[src/rtl/add_serial_pkg.sv]
// add_serial_pkg
// Shared definitions for the serial add/subtract unit: the controller
// state encoding used by add_sub_serial.
package add_serial_pkg;

    // Controller states. Encoding is fixed so other blocks and debug
    // tooling can decode the 2-bit state value directly.
    typedef enum logic [1:0] {
        IDLE = 2'd0,
        ADD  = 2'd1,
        DONE = 2'd2
    } state_t;

endpackage

[src/rtl/add_serial_slice.sv]
// add_serial_slice
// Combinational BPC-bit ripple-carry adder, one chunk of the serial datapath.
// Ports:
//   a, b   - BPC-bit operand chunks
//   cin    - carry into bit 0
//   sum    - BPC-bit sum chunk
//   c_msb  - carry into the chunk's top bit (used for signed overflow)
//   cout   - carry out of the chunk's top bit
module add_serial_slice #(
    parameter int BPC = 1
) (
    input  logic [BPC-1:0] a,
    input  logic [BPC-1:0] b,
    input  logic           cin,
    output logic [BPC-1:0] sum,
    output logic           c_msb,
    output logic           cout
);

    logic [BPC:0] c;

    assign c[0] = cin;

    for (genvar i = 0; i < BPC; i++) begin : g_bit
        assign sum[i]   = a[i] ^ b[i] ^ c[i];
        assign c[i + 1] = (a[i] & b[i]) | (c[i] & (a[i] ^ b[i]));
    end

    assign c_msb = c[BPC-1];
    assign cout  = c[BPC];

endmodule

[src/rtl/add_sub_serial.sv]
// add_sub_serial
// Bit-serial (BPC bits per cycle) adder/subtractor with an IDLE/ADD/DONE
// handshake. Subtraction is a + ~b + 1, so the carry register is seeded
// with sub and b is inverted on load.
// Ports:
//   clk, rst   - clock, asynchronous active-high reset
//   en         - start request (sampled in IDLE); sub/a/b captured with it
//   sub        - 0 = a+b, 1 = a-b
//   a, b       - WIDTH-bit operands
//   ack        - result consumed (sampled in DONE)
//   out        - WIDTH-bit result register
//   cout       - final carry (for sub: 1 = no borrow)
//   ovf        - two's-complement signed overflow
//   busy, done - high in ADD / DONE respectively
module add_sub_serial
    import add_serial_pkg::*;
#(
    parameter int WIDTH = 8,
    parameter int BPC   = 1
) (
    input  logic             clk,
    input  logic             rst,
    input  logic             en,
    input  logic             sub,
    input  logic [WIDTH-1:0] a,
    input  logic [WIDTH-1:0] b,
    input  logic             ack,
    output logic [WIDTH-1:0] out,
    output logic             cout,
    output logic             ovf,
    output logic             busy,
    output logic             done
);

    localparam int NCHUNK = WIDTH / BPC;
    localparam int CW     = (NCHUNK > 1) ? $clog2(NCHUNK) : 1;
    localparam logic [CW-1:0] LAST = CW'(NCHUNK - 1);

    state_t           state, state_next;
    logic [WIDTH-1:0] a_reg, b_reg;
    logic             carry;
    logic [CW-1:0]    count;
    logic             last;

    logic [BPC-1:0]       sum;
    logic                 c_msb, c_out;
    logic [WIDTH+BPC-1:0] out_cat;

    add_serial_slice #(.BPC(BPC)) u_slice (
        .a     (a_reg[BPC-1:0]),
        .b     (b_reg[BPC-1:0]),
        .cin   (carry),
        .sum   (sum),
        .c_msb (c_msb),
        .cout  (c_out)
    );

    // New chunk enters at the MSB end; after NCHUNK shifts the first chunk
    // has reached bit 0. Concatenation keeps this legal when BPC == WIDTH.
    assign out_cat = {sum, out};
    assign last    = (count == LAST);

    always_ff @(posedge clk or posedge rst) begin
        if (rst) state <= IDLE;
        else     state <= state_next;
    end

    always_comb begin
        state_next = state;
        case (state)
            IDLE:    if (en)   state_next = ADD;
            ADD:     if (last) state_next = DONE;
            DONE:    if (ack)  state_next = IDLE;
            default:           state_next = IDLE;
        endcase
    end

    assign busy = (state == ADD);
    assign done = (state == DONE);

    always_ff @(posedge clk or posedge rst) begin
        if (rst) begin
            a_reg <= '0;
            b_reg <= '0;
            carry <= 1'b0;
            count <= '0;
            out   <= '0;
            cout  <= 1'b0;
            ovf   <= 1'b0;
        end else begin
            case (state)
                IDLE: begin
                    if (en) begin
                        a_reg <= a;
                        b_reg <= sub ? ~b : b;
                        carry <= sub;
                        count <= '0;
                        out   <= '0;
                    end
                end
                ADD: begin
                    out   <= out_cat[WIDTH+BPC-1:BPC];
                    a_reg <= a_reg >> BPC;
                    b_reg <= b_reg >> BPC;
                    carry <= c_out;
                    // Flags only change on the final chunk so they stay
                    // stable through DONE; count stops at LAST (no wrap).
                    if (last) begin
                        cout <= c_out;
                        ovf  <= c_msb ^ c_out;
                    end else begin
                        count <= count + CW'(1);
                    end
                end
                default: ;
            endcase
        end
    end

endmodule

[config.mk]
export PLATFORM = asap7
export DESIGN_NAME = add_sub_serial
export DESIGN_NICKNAME = d
export VERILOG_FILES = /design/src/rtl/add_serial_pkg.sv /design/src/rtl/add_serial_slice.sv /design/src/rtl/add_sub_serial.sv
export SDC_FILE = /design/constraint.sdc
export NUM_CORES = 1
export LEC_CHECK = 0
export ABC_AREA = 1
export BUFFER_PORTS_ARGS = -buffer_cell BUFx2_ASAP7_75t_R
export CORE_ASPECT_RATIO = 0.8
export CORE_MARGIN = 0.5
export CORE_UTILIZATION = 25
export CORNER = TC
export CTS_BUF_LIST = BUFx8_ASAP7_75t_R
export CTS_CLUSTER_SIZE = 12
export DETAILED_ROUTE_END_ITERATION = 8
export SYNTH_ARGS = -nofsm -noshare
export SYNTH_HDL_FRONTEND = slang
export SYNTH_SLANG_ARGS = --single-unit
[constraint.sdc]
# times in ps, capacitances in fF
create_clock -name clk -period 290 [get_ports clk]
set_input_delay 29 -clock clk [delete_from_list [all_inputs] [get_ports clk]]
set_output_delay 29 -clock clk [all_outputs]
set_load 0.5 [all_outputs]
Word-level counts from Yosys, hierarchy flattened
Index checks and enable logic that the tools add are counted.
- reduce and logical (&&, ||, !) cells: 6
- eq/ne operators: 7
- bitwise gates (word level): 7
- $add $sub $neg: 1
- multiplexer cells: 16
- operator list (operator ; number):
    $pmux 8 s2 ; 3
    $mux 8 ; 4
    $not 8->8 ; 1
    $mux 2 ; 3
    $mux 3 ; 2
    $ne 2x2->1 const B ; 3
    $pmux 2 s3 ; 1
    $pmux 3 s2 ; 1
    $reduce_and 3->1 ; 2
    $reduce_and 2->1 ; 2
    $add 3x1->3 const B ; 1
    $eq 3x3->1 const B ; 1
    $xor 1x1->1 ; 3
    $and 1x1->1 ; 2
    $eq 2x1->1 const B ; 1
    $eq 2x2->1 const B ; 1
    $logic_not 2->1 ; 1
    $ne 2x1->1 const B ; 1
    $pmux 1 s2 ; 1
    $reduce_bool 2->1 ; 1
    $mux 1 ; 1
    $or 1x1->1 ; 1
- logic and storage cells: 45
- output and inout port bits: 12
- input bits: 21
- register bits: 32

Depth between registers and ports, before layout
Gate-level depths: netlist (run 1).
- word-level depth: 4
- gate-level depth with buffers: 6
- gate-level depth less buffers: 6

By module
A second synthesis (run 1) with hierarchy kept.
- cells, all modules: 171
- area total of the unflattened synthesis: 25.748 um2
- modules (own cells, without submodules) (module ; instances ; area each (um2) ; seq. area each (um2) ; cells each):
    add_sub_serial ; 1 ; 25.325 ; 12.131 ; 167
    add_serial_slice ; 1 ; 0.423 ; 0.000 ; 4

Least setup slack after synthesis (run 1)
OpenSTA, ideal clock, no wires.
- path kind: flip-flop to flip-flop
- start: register state[1]
- end: register b_reg[0]
- setup slack: 69.3 ps
- stages on the path, launching flop included: 6
- path buffers: 1
- period minus slack after synthesis: 220.7 ps
- data required time: 261.7 ps
- setup time: 28.3 ps
- data arrival time: 192.4 ps
- cell sequence: DFFASRHQNx1 INVx2 AOI21x1 BUFx4f OAI21x1 OAI22x1
- word-level cells in the longest chain between the ends: 3
- elaborated cells on any way between the ends: 6
- classes of those cells: 2 x eq/ne; 1 x mux; 3 x reduce/logical
- ends and longest elaborated chain (item ; RTL line ; text):
    start: declaration ; add_sub_serial.sv:39 ; state_t state, state_next;
    start signal: assignment ; add_sub_serial.sv:65 ; else state <= state_next;
    $eq 2x1->1 / $logic_not 2->1 (equally long branches) ; add_sub_serial.sv:91 ; case (state)
    $reduce_bool 2->1 (no line) / $ne 2x2->1 (equally long branches) ; -- ;
    $reduce_and 2->1 (no line) ; -- ;
    end signal: assignment ; add_sub_serial.sv:95 ; b_reg <= sub ? ~b : b;
    end signal: assignment ; add_sub_serial.sv:104 ; b_reg <= b_reg >> BPC;
    end: declaration ; add_sub_serial.sv:40 ; logic [WIDTH-1:0] a_reg, b_reg;
Parallel ways exist; a longest one is shown, timed or not.
A chain may end at the register's enable or synchronous reset.

Final worst setup path (run 1)
- start: register state[1]
- end: register count[0]
- word-level cells in the longest chain between the ends: 3
- elaborated cells on any way between the ends: 7
- classes of those cells: 3 x eq/ne; 1 x mux; 3 x reduce/logical
- ends and longest elaborated chain (item ; RTL line ; text):
    $eq 2x1->1 / $logic_not 2->1 (equally long branches) ; add_sub_serial.sv:91 ;
    $ne 2x2->1 (no line) / $reduce_bool 2->1 (equally long branches) ; -- ;
    $reduce_and 3->1 (no line) ; -- ;
    end signal: assignment ; add_sub_serial.sv:112 ; count <= count + CW'(1);
    end: declaration ; add_sub_serial.sv:42 ; logic [CW-1:0] count;
Parallel ways exist; a longest one is shown, timed or not.

==> results.py, run 1 <==
metrics = {
    "outcome": {
        "outcome": "finished, final reports clean",
    },
    "sta": {
        "finalClockSkew_ps": 2.35,
        "fin_crit_ps": 237,
        "relSlewSlack_pct": 69.6,
        "maxSlewViolCount": 0,
        "fmax_ghz": 4.22,
        "setup_viol": 0,
        "hold_viol_final": 0,
        "whs_ps": 3.68,
        "tightest_slew_ps": 97.2,
        "fin_setup_tns_ps": 0,
        "fin_crit_sh_pct": 81.6,
        "rsz0062_at_grt": "false",
        "worst_slack_ps": 53.3,
    },
    "clocking": {
        "clk_transition_reported_paths_ps": 15,
        "postCtsSetupRepairBufs": 0,
        "root_buffer": "BUFx8",
        "cts_tree": "built",
        "clock_sinks": 32,
        "htree_levels": 2,
        "clock_latency_ps": 47,
        "cts_buffer_depth": 2,
        "cts_inserted_buffers": 5,
    },
    "cells_and_area": {
        "layout.nets": 258,
        "final_util_pct": 32.2,
        "multiInputGateArea_sq_um": 11.3,
        "area_delta_synth_final_pct": 26.6,
        "drive_gt1_share_pct": 29.5,
        "fill_cells": 471,
        "regArea_sq_um": 12.1,
        "finalInstanceArea_sq_um": 32.2,
        "final_common_cell": "BUFx2",
        "final_cell_mix": "BUFx2 (33), DFFASRHQNx1 (32), TIEHIx1 (32)",
        "diodes": 0,
    },
    "routing": {
        "drt_pass1_iterations": 2,
        "drtAntennaViolNets": 0,
        "drt_wl_total_microns": 409,
        "drc_errors": 0,
        "drt_iter0_markers": 40,
        "route.vias.total": 1611,
        "viasPerCell": 5.32,
        "wl_per_cell_microns": 1.35,
    },
    "place": {
        "dp_hpwl_microns": 296,
        "pre_cts_ws_ps": 52.5,
        "postPlaceCellArea_sq_um": 30.9,
        "gp_congestion": 0.523,
        "portBuffers": 32,
    },
    "flow_run": {
        "drv_cap": 0,
    },
    "global_route": {
        "grt_pass1_wl_microns": 702,
        "use_m3_pct": 8.10,
        "grt_pass1_vias": 1519,
        "grt_util_m2_pct": 11.2,
        "grt_overflow": 0,
        "grtUsageTotal_pct": 4.58,
        "use_m4_pct": 2.05,
        "grt.busiest_layer": "M2",
        "grt_max_degree": 33,
    },
    "synth": {
        "synth_area_per_cell_sq_um": 0.152,
        "synth_compound_area_share_pct": 22.1,
        "mappedNetlistArea_sq_um": 25.5,
        "yosysSeqAreaShare_pct": 47.7,
        "synth-simple-area-share_pct": 15.8,
        "yosysUniqueCellTypes": 27,
        "synth_fa_ha_area_share_pct": 0.802,
        "netlist_instances": 168,
        "ys_ff_latch": 32,
        "synth_comb_area_leader": "compound AO/OA/AOI/OAI gates",
        "yosys_warnings": 1,
        "synth-xor-area-share_pct": 5.67,
    },
    "floorplanning": {
        "num_rows": 33,
        "die_w_microns": 12.3,
        "io_pins": 33,
        "start_util_pct": 25.4,
        "dieHeight_microns": 10.0,
        "die-area_sq_um": 123,
        "fp.coreArea_sq_um": 100,
    },
    "setup_path": {
        "cp-end-kind": "flop",
        "critPathLaunchType": "flop",
        "cp_max_fo": 14,
        "crit_arrival_ps": 265,
        "cp.required_ps": 318,
        "crit_type": "reg2reg",
    },
    "pwr": {
        "p_leak_uw": 0.0198,
        "powerDensity_nw_per_um2": 24000,
        "peakVddDrop_v": 0.00906,
    },
    "min_path": {
        "hold_class": "in2reg",
    },
}
-- cell usage after synthesis --
library cell   n  share of area (%)
BUFx3          3                1.0
BUFx2          2               0.57
XOR2x2         7                4.4
OA21x2         3                1.2
AND2x4         1               0.57
BUFx6f         1               0.57
INVx1         26                4.5
AOI21x1        9                4.1
DFFASRHQNx1   32                 48
AO22x1         8                4.1
OAI21x1       18                8.2
BUFx4f         1               0.46
OR3x1          1               0.34
INVx3          1               0.29
INVx2          2               0.46
OAI22x1        7                4.0
TIEHIx1        1               0.17
NOR2x1        11                3.8
OR2x2          1               0.34
NOR2x2         1               0.57
XNOR2x2        2                1.3
NAND2x1       19                6.5
AND2x2         7                2.4
NAND3x1        1               0.63
NOR3x1         1               0.63
FAx1           1               0.80
AO21x1         1               0.34
-- timing repair --
item                      4_1_cts  5_1_grt
hold buffers                    1        0
gates resized for setup         0        0
hold endpoints to repair        1        0
-- cells by family after synthesis --
family / count (synthesis)
AOI/OAI and AO/OA: 46
xor gates and xnor gates: 9
adders and majority gates: 1
buffers and inverters: 36
DFF: 32
other: 1
and+or+nand+nor: 43
-- path summary, 6_finish.rpt --
| kind | startpoint | endpoint | slack [ps] | depth (start not counted) |
|---|---|---|---|---|
| max in group asynchronous | rst | a_reg[3]$_DFFE_PP0P_ | 247 | 3 |
| hold reg to reg | b_reg[3]$_DFFE_PP0P_ | b_reg[3]$_DFFE_PP0P_ | 57 | 1 |
| setup / recovery | state[1]$_DFFE_PP0P_ | count[0]$_DFFE_PP0P_ | 53 | 6 |
| hold / removal | a[5] | a_reg[5]$_DFFE_PP0P_ | 4 | 3 |
| setup reg to reg | state[1]$_DFFE_PP0P_ | count[0]$_DFFE_PP0P_ | 53 | 6 |
| min in group asynchronous | rst | out[6]$_DFFE_PP0P_ | 17 | 3 |
-- routing by layer --
| layer | part of all wire, % | wire length [microns] |
|---|---|---|
| M7 | 0 | 0 |
| M2 | 44 | 181 |
| M5 | 2.2 | 9 |
| M6 | 0 | 0 |
| M4 | 9.3 | 38 |
| M3 | 44 | 180 |
-- worst max-delay path, stage by stage, from the launching register on --
cell and delay, ps:
DFFASRHQNx1 72, INVx2 19, NOR2x2 31, INVx2 35, OAI21x1 32, NAND2x1 15, NAND2x1 12
-- through the flow --
stage / cells / power, uW
6_report: 303 / 774
5_1_grt: 303 / 810
3_3_place_gp: 294 / 647
3_5_place_dp: 294 / 650
2_1_floorplan: 199 / 593
4_1_cts: 303 / 781
-- cell type report --
| class | count | area share [%] |
|---|---|---|
| tie | 32 | 4.34 |
| multi-input combinational | 99 | 35.0 |
| clock buffer | 7 | 3.80 |
| inverter | 29 | 4.12 |
| clock inverter | 1 | 0.226 |
| tap | 66 | 5.97 |
| sequential | 32 | 37.6 |
| timing repair buffer | 37 | 8.91 |
-- where the power goes --
group          internal, uW  switching [uW]
Clock                  82.8            47.5
Combinational           163             225
Sequential              215            40.8
No activity file was read; power rests on OpenSTA's default activity.
==> run 2, diff against run 1 <==
Clock period 290 ps to 247 ps, I/O delays scaled along.
==> results.py, run 2 (synthesis gave the netlist of run 1 again) <==
metrics = {
    "sta": {
        "tightest_slew_ps": 103,
        "rsz0062_at_grt": "false",
        "whs_ps": 0.727,
        "maxSlewViolCount": 0,
        "hold_viol_final": 0,
        "fin_setup_tns_ps": 0,
        "relSlewSlack_pct": 67.9,
        "fmax_ghz": 4.42,
        "setup_viol": 0,
        "fin_crit_ps": 226,
        "finalClockSkew_ps": 2.02,
        "fin_crit_sh_pct": 91.7,
    },
    "clocking": {
        "clock_sinks": 32,
        "htree_levels": 2,
        "cts_buffer_depth": 2,
        "cts_tree": "built",
        "clock_latency_ps": 47,
        "cts_inserted_buffers": 5,
        "root_buffer": "BUFx8",
        "postCtsSetupRepairBufs": 0,
        "clk_transition_reported_paths_ps": 15,
    },
    "place": {
        "dp_hpwl_microns": 326,
        "gp_congestion": 0.523,
        "portBuffers": 32,
        "postPlaceCellArea_sq_um": 31.0,
        "dpl.cell_count": 296,
    },
    "cells_and_area": {
        "layout.nets": 264,
        "finalInstanceArea_sq_um": 32.5,
        "final_common_cell": "BUFx2",
        "drive_gt1_share_pct": 30.9,
        "fill_cells": 491,
        "diodes": 0,
        "area_delta_synth_final_pct": 27.5,
        "finalNonFillerCells": 309,
        "final_cell_mix": "BUFx2 (37), DFFASRHQNx1 (32), TIEHIx1 (32)",
    },
    "pwr": {
        "peakVddDrop_v": 0.00962,
        "p_leak_uw": 0.0200,
        "powerDensity_nw_per_um2": 27600,
        "fin_total_pwr_uw": 896,
    },
    "global_route": {
        "grt_pass1_vias": 1547,
        "grt_overflow": 0,
        "grt_max_degree": 33,
        "grt_pass1_wl_microns": 725,
        "grtUsageTotal_pct": 4.75,
    },
    "routing": {
        "drt_wl_total_microns": 431,
        "drtAntennaViolNets": 0,
        "viasPerCell": 5.25,
        "drc_errors": 0,
        "dr_wl_m4_microns": 30,
        "drt_iter0_markers": 15,
        "m2_length_microns": 209,
        "drt_pass1_iterations": 2,
        "route.vias.total": 1622,
        "wl_per_cell_microns": 1.39,
        "wl_m3_microns": 183,
    },
    "floorplanning": {
        "dieHeight_microns": 10.0,
        "num_rows": 33,
        "io_pins": 33,
        "die_w_microns": 12.3,
        "die-area_sq_um": 123,
        "fp.coreArea_sq_um": 100,
        "start_util_pct": 25.4,
    },
    "setup_path": {
        "cp_max_fo": 10,
        "crit_arrival_ps": 255,
        "cp-end-kind": "flop",
        "crit_type": "reg2reg",
        "critPathLaunchType": "flop",
        "cp.required_ps": 276,
    },
    "flow_run": {
        "drv_cap": 0,
    },
    "outcome": {
        "outcome": "finished, final reports clean",
    },
    "min_path": {
        "hold_class": "in2reg",
    },
}
## run 2: cell types whose count changed in the layout (fill, tap and decap cells not counted)
cell | before | now
BUFx2 | 33 | 37
BUFx3 | 2 | 4
BUFx8 | 7 | 5
INVx1 | 26 | 27
INVx2 | 2 | 3
## run 2: layer usage
layer / track usage, % / part of all wire (%) / vias to the layer above
M1: - / - / 644
M2: 12.4 / 48 / 897
M3: 8.04 / 42 / 62
M4: 1.99 / 7.0 / 19
M5: 1.01 / 1.9 / 0
M6: 0 / 0 / 0
M7: 0 / 0 / -
## run 2: worst max-delay path, stage by stage (launching register included)
cell and delay (ps):
DFFASRHQNx1 81, NOR2x2 34, INVx2 32, OAI21x1 32
NAND2x1 16, NAND2x1 12
## run 2: timing repair
item / in CTS / in global routing
setup endpoints to repair: 0 / 0
hold endpoints to repair: 5 / 0
resized for setup: 0 / 0
hold buffers: 5 / 0
## run 2: final timing paths
check                                startpoint                   end  slack, ps  cells past startpoint
max in group asynchronous                   rst  b_reg[1]$_DFFE_PP0P_        206                      3
min in group asynchronous                   rst      cout$_DFFE_PP0P_         10                      3
setup / recovery           state[0]$_DFFE_PP0P_  count[1]$_DFFE_PP0P_         21                      5
hold reg to reg            b_reg[3]$_DFFE_PP0P_  b_reg[3]$_DFFE_PP0P_         57                      1
setup reg to reg           state[0]$_DFFE_PP0P_  count[1]$_DFFE_PP0P_         21                      5
hold / removal                             a[2]  a_reg[2]$_DFFE_PP0P_        0.7                      3
## run 2: layout make-up
type | instances | area, sq um | area share, %
clock buffers | 5 | 0.875 | 2.70
clock inverters | 3 | 0.175 | 0.539
inverters | 29 | 1.33 | 4.09
multi-input cells | 99 | 11.3 | 34.8
flip-flops and latches | 32 | 12.1 | 37.4
well taps | 66 | 1.92 | 5.93
tie cells | 32 | 1.40 | 4.31
repair buffers | 43 | 3.34 | 10.3
## run 2: report_power, final
group	internal, uW	switching (uW)
clock network	72.1	56.0
logic	198	272
registers	252	46.0
## run 2: stage by stage
stage	worst slack, ps	utilization [%]
floorplan	26.3	-
global placement	25.5	31.0
detailed placement	22.8	31.0
CTS	21.8	32.4
global route	11.8	32.4
finish	20.5	32.4
